--- src/rtl/alu_pipe_if.sv ---
// ============================================================================
// Module      : alu_pipe_if
// Description : Operand-issue and result handshake bundle for alu_pipe.
//               The master side issues operands and consumes results;
//               the slave side is the pipelined ALU.
// Revision    : 1.0 - initial release
// ============================================================================
`timescale 1ns/1ps
`default_nettype none

interface alu_pipe_if #(
    parameter int WIDTH = 8
);
    logic             in_valid;
    logic             in_ready;
    logic [2:0]       s;
    logic [WIDTH-1:0] A;
    logic [WIDTH-1:0] B;
    logic             out_valid;
    logic             out_ready;
    logic [WIDTH-1:0] F;
    logic             flag_c;
    logic             flag_v;
    logic             flag_z;
    logic             flag_n;

    modport master (
        output in_valid, s, A, B, out_ready,
        input  in_ready, out_valid, F, flag_c, flag_v, flag_z, flag_n
    );

    modport slave (
        input  in_valid, s, A, B, out_ready,
        output in_ready, out_valid, F, flag_c, flag_v, flag_z, flag_n
    );
endinterface

`default_nettype wire

--- src/rtl/alu_pipe.sv ---
// ============================================================================
// Module      : alu_pipe
// Description : Two-stage pipelined 8-operation ALU with valid/ready
//               handshake, full backpressure and registered C/V/Z/N flags.
//               Optional macro ALU_SAT_EN: unsigned saturation of add/sub
//               results (flags still report the raw condition).
// Revision    : 1.0 - initial release
// ============================================================================
`timescale 1ns/1ps
`default_nettype none

module alu_pipe #(
    parameter int WIDTH = 8
) (
    input  wire logic  clk,
    input  wire logic  rst,
    alu_pipe_if.slave  bus
);
    localparam int MSB = WIDTH - 1;

    // Stage 1: captured operands
    logic             s1_valid_q, s1_valid_d;
    logic [2:0]       s1_op_q;
    logic [WIDTH-1:0] s1_a_q;
    logic [WIDTH-1:0] s1_b_q;

    // Stage 2: result and flags
    logic             s2_valid_q;
    logic [WIDTH-1:0] s2_f_q;
    logic             s2_c_q, s2_v_q, s2_z_q, s2_n_q;

    // Handshake
    logic s2_load;
    logic in_ready;
    logic in_fire;

    // Stage-1 combinational result
    logic [WIDTH:0]   add_w, amb_w, bma_w;
    logic [WIDTH-1:0] f_d;
    logic             c_d, v_d, z_d, n_d;

    // S2 loads when empty or its result is being taken; S1 drains with it.
    assign s2_load  = !s2_valid_q || bus.out_ready;
    assign in_ready = !s1_valid_q || s2_load;
    assign in_fire  = bus.in_valid && in_ready;

    // S1 stays occupied only if it held data that could not advance.
    always_comb begin
        s1_valid_d = s1_valid_q;
        if (in_fire) begin
            s1_valid_d = 1'b1;
        end else if (s2_load) begin
            s1_valid_d = 1'b0;
        end
    end

    // ALU datapath: WIDTH+1-bit arithmetic so bit WIDTH gives carry/borrow.
    always_comb begin
        add_w = {1'b0, s1_a_q} + {1'b0, s1_b_q};
        amb_w = {1'b0, s1_a_q} - {1'b0, s1_b_q};
        bma_w = {1'b0, s1_b_q} - {1'b0, s1_a_q};
        f_d   = '0;
        c_d   = 1'b0;
        v_d   = 1'b0;
        case (s1_op_q)
            3'd1: begin
                f_d = bma_w[MSB:0];
                c_d = bma_w[WIDTH];
                v_d = (s1_b_q[MSB] != s1_a_q[MSB]) && (f_d[MSB] != s1_b_q[MSB]);
`ifdef ALU_SAT_EN
                if (c_d) f_d = '0;
`endif
            end
            3'd2: begin
                f_d = amb_w[MSB:0];
                c_d = amb_w[WIDTH];
                v_d = (s1_a_q[MSB] != s1_b_q[MSB]) && (f_d[MSB] != s1_a_q[MSB]);
`ifdef ALU_SAT_EN
                if (c_d) f_d = '0;
`endif
            end
            3'd3: begin
                f_d = add_w[MSB:0];
                c_d = add_w[WIDTH];
                v_d = (s1_a_q[MSB] == s1_b_q[MSB]) && (f_d[MSB] != s1_a_q[MSB]);
`ifdef ALU_SAT_EN
                if (c_d) f_d = {WIDTH{1'b1}};
`endif
            end
            3'd4:    f_d = s1_a_q ^ s1_b_q;
            3'd5:    f_d = s1_a_q | s1_b_q;
            3'd6:    f_d = s1_a_q & s1_b_q;
            3'd7:    f_d = {WIDTH{1'b1}};
            default: f_d = '0;
        endcase
        // Z and N follow the final (possibly clamped) result.
        z_d = (f_d == '0);
        n_d = f_d[MSB];
    end

    // Stage 1 register: capture operands on an accepted transfer.
    always_ff @(posedge clk or posedge rst) begin
        if (rst) begin
            s1_valid_q <= 1'b0;
            s1_op_q    <= 3'd0;
            s1_a_q     <= '0;
            s1_b_q     <= '0;
        end else begin
            s1_valid_q <= s1_valid_d;
            if (in_fire) begin
                s1_op_q <= bus.s;
                s1_a_q  <= bus.A;
                s1_b_q  <= bus.B;
            end
        end
    end

    // Stage 2 register: result and flags hold while the consumer stalls.
    always_ff @(posedge clk or posedge rst) begin
        if (rst) begin
            s2_valid_q <= 1'b0;
            s2_f_q     <= '0;
            s2_c_q     <= 1'b0;
            s2_v_q     <= 1'b0;
            s2_z_q     <= 1'b0;
            s2_n_q     <= 1'b0;
        end else if (s2_load) begin
            s2_valid_q <= s1_valid_q;
            if (s1_valid_q) begin
                s2_f_q <= f_d;
                s2_c_q <= c_d;
                s2_v_q <= v_d;
                s2_z_q <= z_d;
                s2_n_q <= n_d;
            end
        end
    end

    assign bus.in_ready  = in_ready;
    assign bus.out_valid = s2_valid_q;
    assign bus.F         = s2_f_q;
    assign bus.flag_c    = s2_c_q;
    assign bus.flag_v    = s2_v_q;
    assign bus.flag_z    = s2_z_q;
    assign bus.flag_n    = s2_n_q;

endmodule

`default_nettype wire

--- src/flat_wrapper.sv ---
// flat-port wrapper written by rule: the top's interface ports become plain ports
module alu_pipe_flat 
#(
    parameter int WIDTH = 8
)
  (clk, rst, bus_in_valid, bus_s, bus_A, bus_B, bus_out_ready, bus_in_ready, bus_out_valid, bus_F, bus_flag_c, bus_flag_v, bus_flag_z, bus_flag_n);
  alu_pipe_if #(.WIDTH(WIDTH)) bus_i ();
  input  wire logic clk;
  input  wire logic rst;
  input wire logic [$bits(bus_i.in_valid)-1:0] bus_in_valid;
  input wire logic [$bits(bus_i.s)-1:0] bus_s;
  input wire logic [$bits(bus_i.A)-1:0] bus_A;
  input wire logic [$bits(bus_i.B)-1:0] bus_B;
  input wire logic [$bits(bus_i.out_ready)-1:0] bus_out_ready;
  output wire logic [$bits(bus_i.in_ready)-1:0] bus_in_ready;
  output wire logic [$bits(bus_i.out_valid)-1:0] bus_out_valid;
  output wire logic [$bits(bus_i.F)-1:0] bus_F;
  output wire logic [$bits(bus_i.flag_c)-1:0] bus_flag_c;
  output wire logic [$bits(bus_i.flag_v)-1:0] bus_flag_v;
  output wire logic [$bits(bus_i.flag_z)-1:0] bus_flag_z;
  output wire logic [$bits(bus_i.flag_n)-1:0] bus_flag_n;
  assign bus_i.in_valid = bus_in_valid;
  assign bus_i.s = bus_s;
  assign bus_i.A = bus_A;
  assign bus_i.B = bus_B;
  assign bus_i.out_ready = bus_out_ready;
  assign bus_in_ready = bus_i.in_ready;
  assign bus_out_valid = bus_i.out_valid;
  assign bus_F = bus_i.F;
  assign bus_flag_c = bus_i.flag_c;
  assign bus_flag_v = bus_i.flag_v;
  assign bus_flag_z = bus_i.flag_z;
  assign bus_flag_n = bus_i.flag_n;
  alu_pipe #(.WIDTH(WIDTH)) u_core (.clk(clk), .rst(rst), .bus(bus_i));
endmodule
--- config.mk ---
export PLATFORM = ihp-sg13g2
export DESIGN_NAME = alu_pipe_flat
export DESIGN_NICKNAME = d
export VERILOG_FILES = /design/src/rtl/alu_pipe_if.sv /design/src/rtl/alu_pipe.sv /design/src/flat_wrapper.sv
export SDC_FILE = /design/constraint.sdc
export NUM_CORES = 1
export LEC_CHECK = 0
export BUFFER_PORTS_ARGS = -buffer_cell sg13g2_buf_4
export CAP_MARGIN = 20
export CORE_MARGIN = 20
export CORE_UTILIZATION = 45
export CTS_CLUSTER_DIAMETER = 100
export CTS_CLUSTER_SIZE = 5
export DETAILED_ROUTE_END_ITERATION = 10
export SKIP_CTS_REPAIR_TIMING = 1
export SLEW_MARGIN = 20
export SYNTH_ARGS = -nofsm -noshare
export SYNTH_HDL_FRONTEND = slang
export SYNTH_SLANG_ARGS = --single-unit
--- constraint.sdc ---
create_clock -name clk -period 2.3 [get_ports clk]
set_input_delay 0.69 -clock clk [delete_from_list [all_inputs] [get_ports clk]]
set_output_delay 0.69 -clock clk [all_outputs]
set_load 0.02 [all_outputs]
# Word-level counts from Yosys, hierarchy flattened
# Cells that the tools add are included.
word_totals:
  register_bits: 33
  in_bits: 23
  out_inout_bits: 14
  wordCells: 45
classes:
  n_addsub: 3
  eq_ne: 13
  mux: 5
  bitwise: 3
  n_reduce_logical: 11
op_table:
  columns: ["cell", "count"]
  rows:
  - ["case mux 8 bit (7 select lines)", 1]
  - ["subtractor 8 x 8 -> 9 bit", 2]
  - ["== test 3 bit, second input constant", 4]
  - ["adder 8 x 8 -> 9 bit", 1]
  - ["bitwise AND 8 bit", 1]
  - ["zero test 8 bit", 1]
  - ["OR 8 bit", 1]
  - ["XOR 8 bit", 1]
  - ["== test 3 x 2 -> 1 bit, second input constant", 2]
  - ["case mux 1 bit (3 select lines)", 2]
  - ["inequality test 1 bit", 5]
  - ["logical AND 1 bit", 4]
  - ["== test 3 x 1 -> 1 bit, second input constant", 1]
  - ["zero test 1 bit", 2]
  - ["logical OR 1 bit", 2]
  - ["two-way mux 1 bit", 2]
  - ["AND reduction 2 bit", 1]
  - ["nonzero test 2 bit", 1]
  - ["== test 1 bit", 1]

# Longest topological paths before layout
# Gate-level depths: netlist of the first run.
depth:
  word_depth: 5
  depth_mapped: 11
  depth_no_buf: 9

# Worst setup path before layout of the first run
# Ideal clock, no wire load.
synth_path:
  path_kind: "input to register"
  from: "input port bus_out_ready"
  to: "register u_core.s1_op_q[0]"
  setup_time_ns: 0.122
  arrival_ns: 1.650
  t_required_ns: 2.178
  slack_ns: 0.528
  cell_stages: 5
  n_path_buf: 2
  path_cell_list: "nand3b_1 nand2_1 buf_1 buf_1 mux2_1"
synth_via:
  elab_chain_len: 3
synth_lines:
  columns: ["item", "line_no", "rtl"]
  rows:
  - ["from (decl)", "flat_wrapper.sv:14", "input wire logic [$bits(bus_i.out_ready)-1:0] bus_out_ready;"]
  - ["logical OR 1 bit", "alu_pipe.sv:43", "assign s2_load = !s2_valid_q || bus.out_ready;"]
  - ["logical OR 1 bit", "alu_pipe.sv:44", "assign in_ready = !s1_valid_q || s2_load;"]
  - ["logical AND 1 bit", "alu_pipe.sv:45", "assign in_fire = bus.in_valid && in_ready;"]
  - ["to (signal assigned)", "alu_pipe.sv:111", "s1_op_q <= bus.s;"]
  - ["to (decl)", "alu_pipe.sv:23", "logic [2:0] s1_op_q;"]
# Every way passes these cells.
# A chain may end at the register's enable or synchronous reset.

# Worst setup path in the final report of the first run
layout_path:
  from: "register u_core.s1_b_q[2]"
  to: "register u_core.s2_z_q (netlist: u_core.bus.flag_z)"
layout_via:
  elab_chain_len: 3
  elab_cells_between_ends: 8
  cone_classes: "add/sub (3); mux (1); bitwise (3); reduce/logical (1)"
layout_lines:
  columns: ["item", "line_no", "rtl"]
  rows:
  - ["from (decl)", "alu_pipe.sv:25", "logic [WIDTH-1:0] s1_b_q;"]
  - ["from (signal assigned)", "alu_pipe.sv:113", "s1_b_q <= bus.B;"]
  - ["adder 8 x 8 -> 9 bit (tied with other cells)", "alu_pipe.sv:59", "add_w = {1'b0, s1_a_q} + {1'b0, s1_b_q};"]
  - ["case mux 8 bit (7 select lines) *", "alu_pipe.sv:65", "case (s1_op_q)"]
  - ["zero test 8 bit *", "alu_pipe.sv:97", "z_d = (f_d == '0);"]
  - ["to (signal assigned)", "alu_pipe.sv:133", "s2_z_q <= z_d;"]
  - ["to (decl)", "alu_pipe.sv:30", "logic s2_c_q, s2_v_q, s2_z_q, s2_n_q;"]
# Every way passes the cells marked *; elsewhere a longest branch is shown, timed or not.

==> results by group, run 1 <==
Run status
  • Status: completed

Cells and area
  • Fin util: 0.527
  • Fill count: between 600 and 700
  • Share of cells above drive strength 1: 0.135
  • Diode count: 0
  • Area growth, synth to finish: 13.5%
  • Design area: approximately 0.0056 mm^2
  • # nets final: roughly 440

Placed design
  • Post-place setup slack: ~0.36 ns
  • Buffers on Ports: 36
  • Routability cong.: around 0.49
  • Post-DP Area: 0.00547 mm^2
  • DP Wirelength: 8230 um

Pwr
  • Leakage: approximately 340 nW
  • Power density over the cells: 368 mW/mm^2
  • Worst ir drop on vdd: between 3 and 4 mV

Timing
  • Slew HR: 0.800
  • Fin Clk Skew: approximately 0.006 ns
  • RSZ-0062 raised after global routing: false
  • Max-fanout violation count: 0
  • Min Tclk post-route: roughly 1.9 ns
  • Final worst-path cycle share: 0.843
  • Pins over their slew limit: 0
  • Setup total negative slack: 0 ns
  • Min Hold Slack: 0.289 ns
  • Final Hold Viols: 0
  • Smallest setup slack after layout: between 0.3 and 0.4 ns
  • Final setup violation count: 0
  • Max Freq: roughly 520 MHz
  • Actual slew at the worst max-slew pin: 0.501 ns

Drt
  • Routed WL: approximately 10000 um
  • DR vias: ~2700
  • Vias per std cell: 6.56
  • Initial drt markers: ~160
  • Metal3 wire len: 4750 um
  • Metal2 Routed Length: ~5000 um
  • DRC: 0
  • Metal4 routed WL: 325 um
  • Drt first pass iters: 5
  • DRT antenna net count: 0
  • Wire per inst: 24.4 um

Setup path
  • Nature of the critical path endpoint: flop
  • Max incr delay on CP: 0.33 ns
  • Crit path max fanout: 6
  • CP cell instances: buf_1 > inv_2 > a221oi_1 > nor2_1 > o21ai_1 > xor2_1 > a221oi_1 > nand4_1 > or4_1 > o21ai_1
  • Crit Path Category: reg2reg
  • WP data required: about 2.4 ns
  • Critical Path AT: about 2.0 ns
  • CP Launch Type: flop
  • Critical-path top delay cell: a221oi_1

Floorplanning
  • Tap cells: 0
  • Die width: 145 um
  • Die Area: ~0.021 mm^2
  • Row cnt: 27
  • Die H: 145 um
  • Core ar.: between 0.01 and 0.015 mm^2
  • I/O pin count: 37
  • Starting density of the core: 0.464

Yosys
  • Synth cell types: 33
  • Number of synthesized register bits: 32
  • Post-Syn Area: around 0.0049 mm^2
  • Cells after synthesis: 363
  • Top_reg_cell synth: dfrbpq_1
  • Post-synthesis sequential area ratio: 0.318
  • Avg Cell Area, Syn: around 14 um^2
  • Synthesis Warnings: 1
  • Syn nets: ~390

Global route
  • Global route overflow: 0
  • Number of global-route vias before repair: about 2700
  • Initial antenna violation count: 0
  • Tot GR Track Use: 0.0675
  • Largest net degree at the start of global routing: 9
  • First-pass GRT wire length: 16400 um

CTS
  • Skew-Pair Late Insertion Delay: 0.22 ns
  • CTS tree: done
  • CTS clock-pin slew for the worst setup and hold paths: around 0.04 ns
  • Clock Tree Buf Depth: 2
  • Num Clock Sinks: 32
  • H-Tree Depth: 3
  • Root Driver: buf_4
  • CTS buffer count: 9

Worst hold path
  • Min-Delay Path Class: reg2reg

Run
  • Max_cap viols: 0
## flip-flops by register name, indices dropped and copies added, names as in the netlist
signal / cells
u_core.bus.flag_v: 1
u_core.bus.out_valid: 1
u_core.bus.flag_z: 1
u_core.bus.flag_n: 1
u_core.bus.flag_c: 1
u_core.s1_a_q: 8
u_core.s1_valid_q: 1
u_core.bus.F: 7
u_core.s1_b_q: 8
u_core.s1_op_q: 3
## final timing paths
kind,start,endpoint,slack [ns],cells past startpoint
max,u_core.s1_b_q[2],u_core.bus.flag_z,0.36,10
min,u_core.bus.F[3],u_core.bus.F[3],0.29,2
max reg2reg,u_core.s1_b_q[2],u_core.bus.flag_z,0.36,10
min reg2reg,u_core.bus.F[3],u_core.bus.F[3],0.29,2
max in group asynchronous,rst,u_core.bus.F[0],1.03,4
min in group asynchronous,rst,u_core.s1_op_q[1],0.81,2
## synth_stat cells, types with 3 or more instances
master	n	area, um^2
nand2b_1	14	127
nor4_1	4	43.5
buf_8	3	70.8
nand4_1	9	98.0
nor3_1	12	109
nand3b_1	3	38.1
dfrbpq_1	32	1570
nor2b_1	10	90.7
inv_1	17	92.5
a21oi_1	31	281
and2_1	3	27.2
a22oi_1	8	86.8
xor2_1	6	87.1
mux2_1	29	526
or3_1	3	38.1
buf_1	18	131
xnor2_1	8	116
nand3_1	8	72.6
nor2b_2	4	50.8
or2_1	4	36.3
nand2_1	31	225
nor2_1	39	283
o21ai_1	36	327
a21o_1	7	88.9
a221oi_1	13	189
## layout by cell type (no fill, tap or decap), types with 3 or more instances in the layout
master / instances
buf_4: 45
nor2_1: 39
o21ai_1: 36
dfrbpq_1: 32
nand2_1: 31
a21oi_1: 31
mux2_1: 29
buf_1: 28
inv_1: 17
nand2b_1: 14
a221oi_1: 13
nor3_1: 12
nor2b_1: 10
nand4_1: 9
nand3_1: 8
a22oi_1: 8
xnor2_1: 8
a21o_1: 7
xor2_1: 6
or2_1: 4
nor4_1: 4
nor2b_2: 4
nand3b_1: 3
and2_1: 3
or3_1: 3
## worst max-delay path: cells and delay by family, from the launching register on
kind / cells / cell delay (ns)
flip-flops: 1 / 0.24
XOR/XNOR: 1 / 0.09
AO/OA/AOI/OAI: 4 / 0.70
AND/OR/NAND/NOR: 3 / 0.57
buffers and inverters: 2 / 0.22
## kinds of logic (layout without fill, tap and decap cells)
group                  count (synthesis)  in the layout  synth area share
multiplexers                          29             29             0.107
AND/OR/NAND/NOR                      152            152             0.273
AO/OA/AOI/OAI                         95             95             0.197
flip-flops                            32             32             0.318
buffers and inverters                 41             94            0.0643
XOR/XNOR                              14             14            0.0412
## cell type report
class / count / area, um^2 / share of cell area
inverter: 19 / 107 / 0.0191
clock buffer: 9 / 131 / 0.0233
sequential: 32 / 1570 / 0.280
timing repair buffer: 66 / 744 / 0.133
multi-input combinational: 290 / 3050 / 0.545
## power breakdown
group	switching (mW)	internal (mW)
Sequential	0.0681	0.894
Clock	0.127	0.143
Combinational	0.455	0.376
Total	0.651	1.41
## routing by layer
metal,GRT usage,vias to the layer above,share of wire
Metal1,-,1412,-
Metal2,0.167,1251,0.49
Metal3,0.110,57,0.47
Metal4,0,7,0.032
Metal5,0,-,0.0084
## per-stage QoR
step | std cells | total power [mW]
CTS | 416 | 2.07
floorplan | 363 | 1.55
detailed placement | 407 | 1.80
global route | 416 | 2.19
global placement | 407 | 1.79
finish | 416 | 2.06
No activity file was read; power rests on OpenSTA's default activity.
==> run 2, diff against run 1 <==
--- a/config.mk
+++ b/config.mk
@@ -5,6 +5,7 @@
 export SDC_FILE = /design/constraint.sdc
 export NUM_CORES = 1
 export LEC_CHECK = 0
+export ABC_AREA = 1
 export BUFFER_PORTS_ARGS = -buffer_cell sg13g2_buf_4
 export CAP_MARGIN = 20
 export CORE_MARGIN = 20
@@ -12,6 +13,7 @@
 export CTS_CLUSTER_DIAMETER = 100
 export CTS_CLUSTER_SIZE = 5
 export DETAILED_ROUTE_END_ITERATION = 10
+export PLACE_DENSITY = 0.65
 export SKIP_CTS_REPAIR_TIMING = 1
 export SLEW_MARGIN = 20
 export SYNTH_ARGS = -nofsm -noshare
==> constraint.sdc (replaced) <==
create_clock -name clk -period 1.8 [get_ports clk]
set_input_delay 0.54 -clock clk [delete_from_list [all_inputs] [get_ports clk]]
set_output_delay 0.54 -clock clk [all_outputs]
set_load 0.02 [all_outputs]
==> results by group, run 2 <==
Run status
  • Status: completed

Floorplanning
  • Die Area: 0.0194 mm^2 (-7.6%)
  • Die H: 139 um (-3.9%)
  • Tap cells: 0 (unchanged)
  • Starting density of the core: 0.473 (+0.00898)
  • Die width: 139 um (-3.9%)
  • Core ar.: 0.00934 mm^2 (-12%)
  • Row cnt: 25 (-7.4%)
  • I/O pin count: 37 (unchanged)

Yosys
  • Avg Cell Area, Syn: 12.2 um^2 (-11%)
  • Post-synthesis sequential area ratio: 0.354 (+0.0369)
  • Cell with the most instances after synthesis: nand2_1
  • Cell taking the most area after synthesis: dfrbpq_1
  • Top_reg_cell synth: dfrbpq_1
  • Top cells by count, synth: nand2_1, nor2_1, inv_1, a21oi_1, nand3_1
  • Syn nets: 387 (+0.26%)
  • Synthesis Warnings: 1 (unchanged)
  • Synth cell types: 27 (-18%)
  • Share of the synthesized area in the top cell type: 0.354 (+0.0369)
  • Number of synthesized register bits: 32 (unchanged)
  • Largest cells by area after synthesis: dfrbpq_1, nand2_1, a21oi_1
  • Cells after synthesis: 364 (+0.28%)
  • Post-Syn Area: 0.00442 mm^2 (-10%)

Global route
  • Global route overflow: 0 (unchanged)
  • Tot GR Track Use: 0.0618 (-0.00572)
  • Number of global-route vias before repair: 2362 (-12%)
  • Largest net degree at the start of global routing: 9 (unchanged)
  • First-pass GRT wire length: 13400 um (-18%)
  • Initial antenna violation count: 0 (unchanged)

Drt
  • Drt first pass iters: 4 (-1)
  • Initial drt markers: 76 (-52%)
  • Vias per std cell: 5.52 (-16%)
  • Wire per inst: 20.0 um (-18%)
  • DRC: 0 (unchanged)
  • DR vias: 2298 (-16%)
  • DRT antenna net count: 0 (unchanged)
  • Routed WL: 8320 um (-18%)

Timing
  • Max-fanout violation count: 0 (unchanged)
  • Final Hold Viols: 0 (unchanged)
  • Fin Clk Skew: 0.0101 ns (+0.00408 ns)
  • Pins over their slew limit: 0 (unchanged)
  • Max Freq: 662 MHz (+28%)
  • Final setup violation count: 0 (unchanged)
  • Min Tclk post-route: 1.51 ns (-0.430 ns)
  • Slew HR: 0.844 (+0.0436)
  • Setup total negative slack: 0 ns (unchanged)
  • RSZ-0062 raised after global routing: false
  • Actual slew at the worst max-slew pin: 0.392 ns (-0.109 ns)
  • Min Hold Slack: 0.302 ns (+0.0131 ns)
  • Smallest setup slack after layout: 0.290 ns (-0.0703 ns)
  • Final worst-path cycle share: 0.839 (-0.00444)

Cells and area
  • Highest-count cells in the layout ignoring fill and taps: nand2_1, nor2_1, buf_4, inv_1, a21oi_1
  • Most common cell after layout, fill and taps aside: nand2_1
  • Area growth, synth to finish: 15.7%
  • Share of cells above drive strength 1: 0.233 (+0.0986)
  • Diode count: 0 (unchanged)
  • Non-filler instance count after layout: 416 (unchanged)
  • Fill count: 562 (-11%)
  • # nets final: 441 (unchanged)

CTS
  • Skew-Pair Late Insertion Delay: 0.24 ns (+0.02 ns)
  • CTS tree: done
  • CTS clock-pin slew for the worst setup and hold paths: 0.04 ns (about the same)
  • H-Tree Depth: 3 (unchanged)
  • CTS buffer count: 9 (unchanged)
  • Num Clock Sinks: 32 (unchanged)
  • Root Driver: buf_4
  • Clock Tree Buf Depth: 2 (unchanged)

Setup path
  • Crit Path Category: reg2reg
  • WP data required: 1.91 ns (-0.48 ns)
  • Critical Path AT: 1.62 ns (-0.41 ns)
  • Nature of the critical path endpoint: flop
  • CP Launch Type: flop
  • Crit path max fanout: 8 (+2)
  • Reg-to-reg slack, setup: 0.29 ns (-0.07 ns)

Placed design
  • Placed insts: 407 (unchanged)
  • Routability cong.: 0.494 (+0.71%)
  • Buffers on Ports: 36 (unchanged)
  • Post-place setup slack: 0.103 ns (-0.257 ns)
  • DP Wirelength: 6890 um (-16%)

Pwr
  • Power density over the cells: 490 mW/mm^2 (+33%)
  • Worst ir drop on vdd: 5.75 mV (+53%)
  • Leakage: 288 nW (-15%)

Run
  • Max_cap viols: 0 (unchanged)

Worst hold path
  • Min-Delay Path Class: reg2reg
## run 2: path summary, 6_finish.rpt
check,start,end,cells after the start
setup / recovery,u_core.s1_op_q[0],u_core.bus.flag_z,13
hold / removal,u_core.s1_valid_q,u_core.bus.out_valid,1
setup reg to reg,u_core.s1_op_q[0],u_core.bus.flag_z,13
hold reg to reg,u_core.s1_valid_q,u_core.bus.out_valid,1
max in group asynchronous,rst,u_core.s1_a_q[1],4
min in group asynchronous,rst,u_core.bus.out_valid,2
## run 2: worst max-delay path, stage by stage (launching register included)
cell	delay, ns
dfrbpq_1	0.23
inv_1	0.11
nand3_1	0.18
o21ai_1	0.09
nor3_1	0.11
nand2_1	0.13
nor2b_1	0.08
nand2_1	0.06
nor2_1	0.07
nand2_1	0.07
nor2_2	0.05
nor2b_2	0.10
nand3_1	0.07
nand2_1	0.04
## run 2: final cells by class
| type | count | area (um^2) | area share |
|---|---|---|---|
| multi-input cells | 273 | 2490 | 0.486 |
| flip-flops and latches | 32 | 1570 | 0.306 |
| repair buffers | 53 | 648 | 0.127 |
| inverters | 49 | 285 | 0.0557 |
| clock buffers | 9 | 131 | 0.0255 |
## run 2: cells by family after synthesis
| logic type | share of synthesized area |
|---|---|
| AND/OR/NAND/NOR | 0.373 |
| AO/OA/AOI/OAI | 0.153 |
| buffers and inverters | 0.0837 |
| flip-flops | 0.354 |
| XOR/XNOR | 0.0197 |
| multiplexers | 0.0164 |
## run 2: layer usage
metal   track usage  up-vias  part of all wire  wire length (um)
Metal2        0.142      978              0.50              4200
Metal1            -     1303                 -                 -
Metal3        0.109       17              0.48              4030
Metal4            0        0             0.011                90
Metal5            0        -                 0                 0
## run 2: power breakdown
part	switching, mW	internal [mW]
Combinational	0.546	0.387
Sequential	0.0719	1.15
Clock	0.170	0.182
## run 2: stage by stage
step | utilization | power, mW | cell area (um^2)
after global routing | 0.548 | 2.66 | 5120
after detailed placement | 0.534 | 2.17 | 4990
final | 0.548 | 2.51 | 5120
after floorplan | - | 1.87 | 4420
after global placement | 0.534 | 2.15 | 4990
after CTS | 0.548 | 2.53 | 5120
